<file path="config.mk">
export PLATFORM = ihp-sg13g2
export DESIGN_NAME = lsu
export DESIGN_NICKNAME = d
export VERILOG_FILES = /design/src/rtl/lsu.sv
export SDC_FILE = /design/constraint.sdc
export NUM_CORES = 1
export LEC_CHECK = 0
export ABC_AREA = 1
export BUFFER_PORTS_ARGS = -buffer_cell sg13g2_buf_2
export CAP_MARGIN = 40
export CORE_UTILIZATION = 50
export CTS_CLUSTER_DIAMETER = 80
export DETAILED_ROUTE_END_ITERATION = 7
export GPL_ROUTABILITY_DRIVEN = 0
export GPL_TIMING_DRIVEN = 1
export PLACE_DENSITY_LB_ADDON = 0.1
export RECOVER_POWER = 50
export SLEW_MARGIN = 15
export SYNTH_ARGS = -nofsm -noshare
export SYNTH_HDL_FRONTEND = slang
export SYNTH_SLANG_ARGS = --single-unit
</file>
<file path="constraint.sdc">
create_clock -name clk_i -period 1.94 [get_ports clk_i]
set_clock_uncertainty 0.05 [all_clocks]
set_input_delay 0.291 -clock clk_i [delete_from_list [all_inputs] [get_ports clk_i]]
set_output_delay 0.291 -clock clk_i [all_outputs]
set_load 0.01 [all_outputs]
</file>
<file path="src/rtl/lsu.sv">
// Load/store unit: takes one execute-stage result at a time, runs a single
// data-bus transaction for memory ops and returns the writeback result.
module lsu #(
    parameter int TIMEOUT       = 16,
    parameter bit BYPASS_NONMEM = 1'b1
) (
    input  logic        clk_i,
    input  logic        rst_i,
    input  logic        req_valid_i,
    input  logic [3:0]  mem_op_i,
    input  logic [31:0] addr_i,
    input  logic [31:0] wdata_i,
    input  logic        reg_we_i,
    input  logic [4:0]  reg_waddr_i,
    output logic        req_ready_o,
    output logic        dbus_req_o,
    output logic        dbus_we_o,
    output logic [31:0] dbus_addr_o,
    output logic [31:0] dbus_wdata_o,
    output logic [3:0]  dbus_be_o,
    input  logic        dbus_gnt_i,
    input  logic        dbus_rvalid_i,
    input  logic [31:0] dbus_rdata_i,
    output logic        wb_valid_o,
    output logic        wb_we_o,
    output logic [4:0]  wb_waddr_o,
    output logic [31:0] wb_wdata_o,
    output logic        stall_o,
    output logic        misalign_o,
    output logic        bus_err_o
);

    localparam logic [3:0] OP_LB  = 4'd1;
    localparam logic [3:0] OP_LH  = 4'd2;
    localparam logic [3:0] OP_LW  = 4'd3;
    localparam logic [3:0] OP_LBU = 4'd4;
    localparam logic [3:0] OP_LHU = 4'd5;
    localparam logic [3:0] OP_SB  = 4'd6;
    localparam logic [3:0] OP_SH  = 4'd7;
    localparam logic [3:0] OP_SW  = 4'd8;

    localparam logic [1:0] SZ_BYTE = 2'd0;
    localparam logic [1:0] SZ_HALF = 2'd1;
    localparam logic [1:0] SZ_WORD = 2'd2;

    localparam logic [7:0] CNT_LAST = 8'(TIMEOUT - 1);

    typedef enum logic [1:0] {
        S_IDLE,
        S_REQ,
        S_WAIT,
        S_RESP
    } state_t;

    state_t      r_state;
    logic [7:0]  r_cnt;
    logic [3:0]  r_op;
    logic [31:0] r_addr;
    logic [31:0] r_wdata;
    logic [4:0]  r_waddr;
    logic        r_we;
    logic        r_wb_valid;
    logic        r_wb_we;
    logic [4:0]  r_wb_waddr;
    logic [31:0] r_wb_wdata;
    logic        r_misalign;
    logic        r_bus_err;

    logic        w_is_mem;
    logic        w_aligned;
    logic        w_in_req;

    function automatic logic f_is_mem(input logic [3:0] op);
        return (op >= OP_LB) && (op <= OP_SW);
    endfunction

    function automatic logic f_is_store(input logic [3:0] op);
        return (op == OP_SB) || (op == OP_SH) || (op == OP_SW);
    endfunction

    function automatic logic [1:0] f_size(input logic [3:0] op);
        case (op)
            OP_LB, OP_LBU, OP_SB: return SZ_BYTE;
            OP_LH, OP_LHU, OP_SH: return SZ_HALF;
            default:              return SZ_WORD;
        endcase
    endfunction

    function automatic logic f_aligned(input logic [1:0] size, input logic [1:0] lsb);
        case (size)
            SZ_HALF: return lsb[0] == 1'b0;
            SZ_WORD: return lsb == 2'b00;
            default: return 1'b1;
        endcase
    endfunction

    function automatic logic [3:0] f_be(input logic [1:0] size, input logic [1:0] lsb);
        case (size)
            SZ_BYTE: return 4'b0001 << lsb;
            SZ_HALF: return lsb[1] ? 4'b1100 : 4'b0011;
            default: return 4'b1111;
        endcase
    endfunction

    // Stores replicate the payload so every lane the slave might pick holds it.
    function automatic logic [31:0] f_wdata(input logic [1:0] size, input logic [31:0] d);
        case (size)
            SZ_BYTE: return {4{d[7:0]}};
            SZ_HALF: return {2{d[15:0]}};
            default: return d;
        endcase
    endfunction

    function automatic logic [31:0] f_load(input logic [3:0] op, input logic [1:0] lsb,
                                           input logic [31:0] d);
        logic [7:0]  b;
        logic [15:0] h;
        case (lsb)
            2'd0:    b = d[7:0];
            2'd1:    b = d[15:8];
            2'd2:    b = d[23:16];
            default: b = d[31:24];
        endcase
        h = lsb[1] ? d[31:16] : d[15:0];
        case (op)
            OP_LB:   return {{24{b[7]}}, b};
            OP_LH:   return {{16{h[15]}}, h};
            OP_LBU:  return {24'd0, b};
            OP_LHU:  return {16'd0, h};
            OP_LW:   return d;
            default: return 32'd0;
        endcase
    endfunction

    assign w_is_mem  = f_is_mem(mem_op_i);
    assign w_aligned = f_aligned(f_size(mem_op_i), addr_i[1:0]);
    assign w_in_req  = (r_state == S_REQ);

    // Bus outputs are decoded from the state register so reset drops them at once.
    assign dbus_req_o   = w_in_req;
    assign dbus_we_o    = w_in_req && f_is_store(r_op);
    assign dbus_addr_o  = w_in_req ? {r_addr[31:2], 2'b00} : 32'd0;
    assign dbus_be_o    = w_in_req ? f_be(f_size(r_op), r_addr[1:0]) : 4'd0;
    assign dbus_wdata_o = w_in_req ? f_wdata(f_size(r_op), r_wdata) : 32'd0;

    assign req_ready_o  = (r_state == S_IDLE);
    assign stall_o      = (r_state == S_REQ) || (r_state == S_WAIT);
    assign wb_valid_o   = r_wb_valid;
    assign wb_we_o      = r_wb_we;
    assign wb_waddr_o   = r_wb_waddr;
    assign wb_wdata_o   = r_wb_wdata;
    assign misalign_o   = r_misalign;
    assign bus_err_o    = r_bus_err;

    // Request payload is only consumed while a transaction is in flight.
    always_ff @(posedge clk_i) begin
        if (r_state == S_IDLE && req_valid_i && w_is_mem && w_aligned) begin
            r_op    <= mem_op_i;
            r_addr  <= addr_i;
            r_wdata <= wdata_i;
            r_waddr <= reg_waddr_i;
            r_we    <= reg_we_i;
        end
    end

    always_ff @(posedge clk_i or posedge rst_i) begin
        if (rst_i) begin
            r_state    <= S_IDLE;
            r_cnt      <= 8'd0;
            r_wb_valid <= 1'b0;
            r_wb_we    <= 1'b0;
            r_wb_waddr <= 5'd0;
            r_wb_wdata <= 32'd0;
            r_misalign <= 1'b0;
            r_bus_err  <= 1'b0;
        end else begin
            r_wb_valid <= 1'b0;
            r_wb_we    <= 1'b0;
            r_misalign <= 1'b0;
            r_bus_err  <= 1'b0;
            case (r_state)
                S_IDLE: begin
                    if (req_valid_i) begin
                        if (w_is_mem) begin
                            if (w_aligned) begin
                                r_state <= S_REQ;
                            end else begin
                                r_misalign <= 1'b1;
                            end
                        end else if (BYPASS_NONMEM) begin
                            r_wb_valid <= 1'b1;
                            r_wb_we    <= reg_we_i && (reg_waddr_i != 5'd0);
                            r_wb_waddr <= reg_waddr_i;
                            r_wb_wdata <= addr_i;
                        end
                    end
                end
                S_REQ: begin
                    if (dbus_gnt_i) begin
                        r_state <= S_WAIT;
                        r_cnt   <= 8'd0;
                    end
                end
                S_WAIT: begin
                    // A response on the last counted cycle beats the timeout.
                    if (dbus_rvalid_i) begin
                        r_state    <= S_RESP;
                        r_cnt      <= 8'd0;
                        r_wb_valid <= 1'b1;
                        r_wb_waddr <= r_waddr;
                        r_wb_we    <= !f_is_store(r_op) && r_we && (r_waddr != 5'd0);
                        r_wb_wdata <= f_is_store(r_op) ? 32'd0
                                                       : f_load(r_op, r_addr[1:0], dbus_rdata_i);
                    end else if (r_cnt == CNT_LAST) begin
                        r_state   <= S_IDLE;
                        r_cnt     <= 8'd0;
                        r_bus_err <= 1'b1;
                    end else begin
                        r_cnt <= r_cnt + 8'd1;
                    end
                end
                S_RESP: begin
                    r_state <= S_IDLE;
                end
                default: begin
                    r_state <= S_IDLE;
                end
            endcase
        end
    end

endmodule

</file>
==> impl_metrics.ini, run 1 <==
[critical_path]
critPathArrivalTime_ns = 1.48
crit_chain = inv_1 -> nand2_1 -> nor2_2 -> inv_1 -> nand2_2 -> nor2_2 -> inv_8 -> buf_2 -> o21ai_1 -> a21oi_1 -> buf_2
end_kind = output pin
crit_fanout = 7
timing.rr.end = wb_wdata_o[24]$_DFFE_PP0P_
critical_path_class = reg -> out
rrSetupSlack_ns = 0.27
worst-endpoint-required_ns = 1.60
startpoint_type = flop
max_stage_delay_ns = 0.21
worst_r2r_path_depth = 10
rr_startpoint = r_state[1]$_DFFE_PP0P_
cpMaxStageDelayCell = dfrbpq_2

[power]
combPwrFrac_pct = 29.7
seqPwrFrac_pct = 43.3
switching_power_uw = 3660
clock_power_share_pct = 27.0
internal_power_uw = 8950
peakVddDrop_mv = 25.1
p_leak_uw = 0.636
p_per_area_nw_per_um2 = 741
swShare_pct = 29.0

[detailed_routing]
metal3_length_mm = 14.3
wl_metal4_mm = 1.02
metal2_length_mm = 16.4
firstDrtPassIters = 4
antenna_left = 0
wl_per_cell_um = 23.4
drc_errors = 0
vias_per_cell = 5.30
drtIter0Drc = 455
vias = 7171
wl_mm = 31.7

[grt]
grt-ovfl-total = 0
antenna_found_initial = 0
grt_max_degree = 17
track_usage_pct = 10.8
first_global_vias = 7092
grt_pass1_wl_mm = 47.7

[die]
fp.dieArea_sq_um = 38700
initial_core_util_pct = 51.1
die_h_um = 197
die_width_um = 197
tapCellCount = 0
io_pins = 224
core_sq_um = 25600
row_count = 42

[logic_synthesis]
ys.warnings.count = 1
seq_area_frac_synth_pct = 46.8
synth.avg_cell_area_sq_um = 13.5
synth_cell_type_count = 33
synth_cells = 971
synthFlopType = dfrbpq_1
ys_ff_latch = 125
syn_area_sq_um = 13100

[sta]
max_freq_mhz = 549
worst_pin_slew_ns = 0.391
setup_viol = 0
slew_viol_final = 0
fin_tns_setup_ns = 0
hold_viol_final = 0
finalCritPeriodShare_pct = 93.8
slew_headroom_pct = 84.4
drv_fanout = 1
period_needed_ns = 1.82
whs_ns = 0.0476
layout_setup_ws_ns = 0.120

[flow_run]
maxCapViolCount = 0

[clocking]
cts_sinks = 125
cts_inserted_buffers = 49
cts_tree = built
cts_buffer_depth = 3
htree_levels = 5
clockRootBuffer = buf_8
clkTransAtPathRegs_ns = 0.02
cts_hold_buf = 0
clk_latency_ns = 0.37

[final_layout]
num-fill-cells = 1379
fin_cells = 1354
final_layout_size_suffix_gt1_share_pct = 18.6
layout_common_cells = nand2_1 (291), buf_2 (187), buf_1 (130), dfrbpq_1 (124), nor2_1 (109)
final_common_cell = nand2_1
diodes = 0
fin_nets = 1464
area.growth.synth_to_final_pct = 30.0

[status]
outcome = complete, but fails checks
violations = max-fanout violations

[placed_design]
pre_cts_ws_ns = 0.325
place_inst = 1297
hpwl_mm = 25.9
portBuffers = 221

[min_path]
worstHoldStart = wdata_i[17]
worstHoldPathCells = 3
whs_endpoint = r_wdata[17]$_DFFE_PP_
hold_class = in -> reg
how the worst max path moves through the flow:
stage	startpoint	endpoint	slack (ns)	cells past startpoint
after floorplan	rst_i	bus_err_o$_DFF_PP0_	0.50	1
after detailed placement	r_op[1]$_DFFE_PP_	dbus_wdata_o[22]	0.33	11
final	r_op[1]$_DFFE_PP_	dbus_wdata_o[22]	0.12	11
after CTS	r_op[2]$_DFFE_PP_	dbus_wdata_o[12]	0.03	9
after global placement	r_op[0]$_DFFE_PP_	dbus_be_o[1]	0.36	8
after global routing	r_op[0]$_DFFE_PP_	dbus_wdata_o[31]	-0.009	9
stage by stage:
stage	utilization, %	power [uW]	instance area [sq um]
6_report	66.4	12600	17000
5_1_grt	66.4	13300	17000
4_1_cts	66.7	12700	17100
3_5_place_dp	60.7	9270	15500
3_3_place_gp	60.7	9200	15500
2_1_floorplan	-	7940	13600
timing repair:
| action | in CTS | in global routing |
|---|---|---|
| resized for setup | 2 | 8 |
| setup buffers | 1 | 4 |
| pin swaps | 1 | 3 |
| endpoints found under the hold margin | 0 | 0 |
| setup endpoints to repair | 16 | 22 |
worst max-delay path, delay by kind of cell (launching register included):
kind	cells	cell delay [ns]
buffers and inverters	5	0.37
AND/OR/NAND/NOR	4	0.38
AO/OA/AOI/OAI	2	0.16
flip-flops	1	0.21
logic make-up after synthesis:
group           count (synthesis)  share of synthesized area (%)
simple gates                  508                           30.2
compound gates                167                           11.9
buf+inv                       165                           10.5
flops                         125                           46.8
xor+xnor                        2                          0.222
mux                             2                          0.277
other cells                     2                          0.111
state kept, by name, indices dropped and copies added (netlist names):
signal,cells
r_cnt,8
r_we,1
r_waddr,5
wb_valid_o,1
wb_wdata_o,32
wb_we_o,1
misalign_o,1
r_state,2
r_wdata,32
bus_err_o,1
wb_waddr_o,5
r_op,4
r_addr,32
area by class of cell:
class	count	area [sq um]	area share (%)
inverters	104	582	3.42
clock buffers	49	1500	8.84
flip-flops and latches	125	6130	36.0
tie cells	76	552	3.24
clock inverters	3	16.3	0.0960
repair buffers	318	2650	15.6
multi-input cells	679	5570	32.8
routing by layer:
metal | part of all wire (%) | global-route usage [%] | up-vias
Metal1 | - | - | 3856
Metal2 | 52 | 26.8 | 3170
Metal3 | 45 | 17.3 | 145
Metal4 | 3.2 | 0.0458 | 0
Metal5 | 0 | 0 | -
power by group through the flow:
stage	sequential, uW	combinational, uW	clock (uW)
after floorplan	5420	2530	0
after global placement	5470	3730	0
after global routing	5550	4210	3570
after CTS	5470	3820	3430
after detailed placement	5490	3780	0
final	5460	3740	3400
cells in the mapped netlist (all sizes together) (2+ instances only):
library cell | count | area share (%)
a21oi | 62 | 4.3
nand2 | 295 | 16
dfrbpq | 125 | 47
nor2 | 113 | 6.4
nand2b | 5 | 0.35
mux2 | 2 | 0.28
buf | 61 | 6.0
a22oi | 16 | 1.3
o21ai | 87 | 6.0
nand4 | 20 | 1.7
nand3 | 32 | 2.2
nor3 | 5 | 0.40
xnor2 | 2 | 0.22
nor2b | 34 | 2.4
inv | 104 | 4.5
(Power assumes the default switching activity.)
==> run 2, diff against run 1 <==
CELL_PAD_IN_SITES_DETAIL_PLACEMENT = 0   (was not set)
CELL_PAD_IN_SITES_GLOBAL_PLACEMENT = 2   (was not set)
CORE_UTILIZATION = 32   (was 50)
==> run 2 against run 1 <==
Net effect: first-iteration DRC count down 44%; combinational power grew 7.2%; sequential power barely moved; global-route usage fell by 2.4 points; critical path depth shrank 1; setup slack gained 0.060 ns; final cell count grew 3.0%; clock power increased by 1%; sequential share of layout area decreased by 1.4 points; routed wire length rose by 12%; die area up 45%; sequential cell count unchanged; the run still ends with max-fanout violations unresolved.
==> impl_metrics.ini, run 2 (synthesis results as in run 1) <==
[status]
outcome = complete, but fails checks
violations = max-fanout violations

[clocking]
cts_tree = built
clk_latency_ns = 0.39
cts_buffer_depth = 3
clkTransAtPathRegs_ns = 0.02
cts_sinks = 125
htree_levels = 5
clockRootBuffer = buf_8
cts_inserted_buffers = 49

[detailed_routing]
antenna_left = 0
routed.top_layer = Metal4
metal3_length_mm = 16.6
drtIter0Drc = 253
metal2_length_mm = 18.6
vias = 7120
wl_metal4_um = 233
vias_per_cell = 5.10
firstDrtPassIters = 4
drc_errors = 0
wl_per_cell_um = 25.4
wl_mm = 35.5

[sta]
period_needed_ns = 1.76
setup_viol = 0
hold_viol_final = 0
rsz0062_at_grt = yes
slew_headroom_pct = 88.5
worst_pin_slew_ns = 0.287
fin_tns_setup_ns = 0
whs_ns = 0.0503
slew_viol_final = 0
finalCritPeriodShare_pct = 90.7
layout_setup_ws_ns = 0.180
drv_fanout = 1
max_freq_mhz = 568

[final_layout]
layout_common_cells = nand2_1 (289), buf_2 (190), buf_1 (131), dfrbpq_1 (123), nor2_1 (108)
diodes = 0
fin_nets = 1505
final_layout_size_suffix_gt1_share_pct = 19.3
fin_cells = 1395
final_common_cell = nand2_1
fin_area_sq_um = 17700
area.growth.synth_to_final_pct = 35.4

[placed_design]
place_inst = 1299
dpl_cell_area_sq_um = 15600
hpwl_mm = 29.1
pre_cts_ws_ns = 0.281
portBuffers = 221

[flow_run]
maxCapViolCount = 0

[critical_path]
crit_chain = dlygate4sd3_1 -> buf_1 -> nor3_1 -> xnor2_1 -> nand3_1 -> buf_1 -> buf_1 -> buf_1 -> nor2_1 -> a21oi_1
end_kind = flop
worst_r2r_path_depth = 10
startpoint_type = input port
max_stage_delay_ns = 0.36
worst-endpoint-required_ns = 2.12
critPathArrivalTime_ns = 1.94
cp_common_cell = buf_1
crit_buf_inv = 5
path_delay_family = buffers and inverters
crit_fanout = 8
critical_path_class = in -> reg
timing.rr.end = wb_wdata_o[24]$_DFFE_PP0P_
rr_startpoint = r_state[1]$_DFFE_PP0P_
rrSetupSlack_ns = 0.31
cpMaxStageDelayCell = dlygate4sd3_1

[power]
peakVddDrop_mv = 11.1
p_per_area_nw_per_um2 = 729
p_leak_uw = 1.50

[die]
initial_core_util_pct = 32.4
io_pins = 224
die_h_um = 237
die_width_um = 237
fp.dieArea_sq_um = 56300
core_sq_um = 40400
tapCellCount = 0
row_count = 53

[grt]
grt_pass1_wl_mm = 53.1
track_usage_pct = 8.37
antenna_found_initial = 0
first_global_vias = 7596
grt-ovfl-total = 0
grt_max_degree = 17

[min_path]
whs_endpoint = r_wdata[11]$_DFFE_PP_
worstHoldPathCells = 3
hold_class = in -> reg
worstHoldStart = wdata_i[11]
-- run 2: cell count changes in the layout (fill, tap and decap cells not counted), sizes merged --
cell         delta
buf             +7
dlygate4sd3    +34
-- run 2: repair_timing --
action                                  4_1_cts  5_1_grt
setup buffers                                 1       10
resized for setup                             7       26
endpoints found under the hold margin         0       36
pin swaps                                     2        6
endpoints found under the setup margin       20       53
hold buffers                                  0       34
-- run 2: worst max-delay path by stage --
stage	end	from	cells after the start
2_1_floorplan	bus_err_o$_DFF_PP0_	rst_i	1
3_3_place_gp	dbus_wdata_o[31]	r_op[1]$_DFFE_PP_	10
3_5_place_dp	dbus_wdata_o[28]	r_op[1]$_DFFE_PP_	10
4_1_cts	dbus_wdata_o[28]	r_op[1]$_DFFE_PP_	10
5_1_grt	dbus_wdata_o[19]	r_op[1]$_DFFE_PP_	11
6_report	r_addr[0]$_DFFE_PP_	mem_op_i[1]	10
-- run 2: power breakdown --
group / switching [uW] / total [uW] / internal (uW)
Sequential: 413 / 5450 / 5040
Clock: 1000 / 3450 / 2450
Combinational: 2390 / 4010 / 1620
Total: 3800 / 12900 / 9100
-- run 2: worst min-delay path: stages --
cell and delay (ns):
buf_2 0.06, inv_1 0.03, o21ai_1 0.05
-- run 2: metrics by stage --
stage / util (%) / power (uW)
floorplan: - / 7940
global placement: 38.5 / 9400
detailed placement: 38.5 / 9410
CTS: 42.3 / 12900
global route: 43.9 / 13800
finish: 43.9 / 12900
-- run 2: per-layer routing --
layer	GRT usage (%)	vias to the layer above
Metal1	-	3937
Metal2	19.6	3146
Metal3	14.3	37
Metal4	0	0
Metal5	0	-
-- run 2: final cells by class --
| type | instances | area [sq um] |
|---|---|---|
| flip-flops and latches | 125 | 6130 |
| tie cells | 76 | 552 |
| inverters | 104 | 595 |
| fillers | 2654 | 22700 |
| clock buffers | 49 | 1500 |
| multi-input cells | 679 | 5590 |
| clock inverters | 3 | 16.3 |
| repair buffers | 359 | 3330 |
==> run 3, diff against run 2 <==
CORE_ASPECT_RATIO = 0.7   (was not set)
==> run 3 against run 2 <==
Net effect: the flow still finishes with violations (max-fanout violations); final cell count shrank 2.1%; die area grew 0.40%; critical path depth grew 1; sequential share of layout area grew 1.2 points; core utilization shrank 1.2 points; first-iteration DRC count shrank 16%; via count shrank 1.3%; power shrank 0.71%; largest power group unchanged; global-route usage shrank 0.13 points; routed wire length grew 0.35%; largest cell class unchanged.
==> impl_metrics.ini, run 3 (synthesis results as in run 1) <==
[critical_path]
cpMaxStageDelayCell = dfrbpq_1
end_kind = output pin
critical_path_class = reg -> out
crit_chain = nor2_2 -> inv_1 -> nor2_2 -> inv_1 -> nand2_2 -> nor2_2 -> inv_8 -> buf_1 -> o21ai_1 -> a21oi_1 -> buf_2
crit_fanout = 7
worst-endpoint-required_ns = 1.60
path_delay_family = buffers and inverters
cp_common_cell = nor2_2
max_stage_delay_ns = 0.20
critPathArrivalTime_ns = 1.46
startpoint_type = flop
crit_buf_inv = 5

[grt]
grt-ovfl-total = 0
track_usage_pct = 8.24
antenna_found_initial = 0
grt_pass1_wl_mm = 52.6
grt_max_degree = 17
first_global_vias = 7472

[placed_design]
place_inst = 1301
dpl_cell_area_sq_um = 15600
hpwl_mm = 29.2
portBuffers = 221

[detailed_routing]
firstDrtPassIters = 4
vias = 7025
wl_per_cell_um = 26.1
antenna_left = 0
vias_per_cell = 5.14
drtIter0Drc = 213
wl_mm = 35.6
drc_errors = 0

[die]
row_count = 44
tapCellCount = 0
die_width_um = 277
die_h_um = 204
fp.dieArea_sq_um = 56500
core_sq_um = 40200
io_pins = 224
initial_core_util_pct = 32.6

[sta]
period_needed_ns = 1.80
hold_viol_final = 0
whs_ns = 0.0412
rsz0062_at_grt = no
max_freq_mhz = 557
setup_viol = 0
worst_pin_slew_ns = 0.278
fin_tns_setup_ns = 0
finalCritPeriodShare_pct = 92.6
drv_fanout = 1
slew_headroom_pct = 88.9
slew_viol_final = 0

[clocking]
cts_hold_buf = 0
cts_inserted_buffers = 49
cts_buffer_depth = 3
clk_latency_ns = 0.38
cts_tree = built
clkTransAtPathRegs_ns = 0.02
clockRootBuffer = buf_8
cts_sinks = 125
htree_levels = 5

[power]
switching_power_uw = 3810
p_per_area_nw_per_um2 = 748
peakVddDrop_mv = 11.8
internal_power_uw = 9000
clock_power_share_pct = 26.9
combPwrFrac_pct = 30.2
p_leak_uw = 1.50
seqPwrFrac_pct = 42.9
swShare_pct = 29.7

[status]
violations = max-fanout violations
outcome = complete, but fails checks

[final_layout]
final_layout_size_suffix_gt1_share_pct = 18.9
layout_common_cells = nand2_1 (291), buf_2 (190), buf_1 (137), dfrbpq_1 (124), nor2_1 (108)
fin_cells = 1366
fin_area_sq_um = 17100
final_common_cell = nand2_1
area.growth.synth_to_final_pct = 30.9
diodes = 0
fin_nets = 1476

[min_path]
hold_class = in -> reg

[flow_run]
maxCapViolCount = 0
[run 3: path summary, 6_finish.rpt]
check	end	startpoint	slack (ns)	depth (start not counted)
setup reg to reg	wb_wdata_o[15]$_DFFE_PP0P_	r_state[1]$_DFFE_PP0P_	0.29	10
max in group asynchronous	wb_waddr_o[3]$_DFFE_PP0P_	rst_i	1.12	4
min in group asynchronous	wb_wdata_o[22]$_DFFE_PP0P_	rst_i	0.39	3
hold reg to reg	r_addr[12]$_DFFE_PP_	r_addr[12]$_DFFE_PP_	0.23	2
hold / removal	r_wdata[27]$_DFFE_PP_	wdata_i[27]	0.04	3
setup / recovery	dbus_wdata_o[21]	r_op[3]$_DFFE_PP_	0.14	11
[run 3: power by group through the flow]
stage                     Clock (uW)  Sequential [uW]  Combinational (uW)
final                           3450             5490                3870
after floorplan                    0             5420                2530
after detailed placement           0             5540                3930
after CTS                       3510             5530                3950
after global placement             0             5550                3920
after global routing            3650             5610                4400
[run 3: through the flow]
| stage | util [%] | power (uW) | worst slack, ns |
|---|---|---|---|
| after global placement | 38.8 | 9470 | 0.290 |
| after CTS | 42.6 | 13000 | 0.00450 |
| after floorplan | - | 7940 | 0.499 |
| final | 42.7 | 12800 | 0.143 |
| after global routing | 42.7 | 13600 | 0.0109 |
| after detailed placement | 38.8 | 9470 | 0.287 |
[run 3: cell type report]
cell class,count,area [sq um]
clock buffers,49,1500
multi-input cells,679,5580
inverters,104,582
flip-flops and latches,125,6130
tie cells,76,552
repair buffers,330,2770
fillers,2684,23000
clock inverters,3,16.3
[run 3: worst register-to-register path, delay by kind of cell (launching register included)]
family	cells	stage delay (ns)
simple gates	5	0.63
buf+inv	4	0.53
compound gates	1	0.15
flops	1	0.20
[run 3: per-layer routing]
layer / vias to the layer above / global-route usage [%] / routed length, um
Metal1: 3878 / - / -
Metal3: 47 / 14.6 / 17100
Metal4: 0 / 0 / 259
Metal5: - / 0 / 0
Metal2: 3100 / 18.7 / 18300
[run 3: repair_timing]
action	4_1_cts	5_1_grt
gates resized for setup	5	10
endpoints found under the setup margin	40	44
pin swaps	1	7
setup buffers	0	13
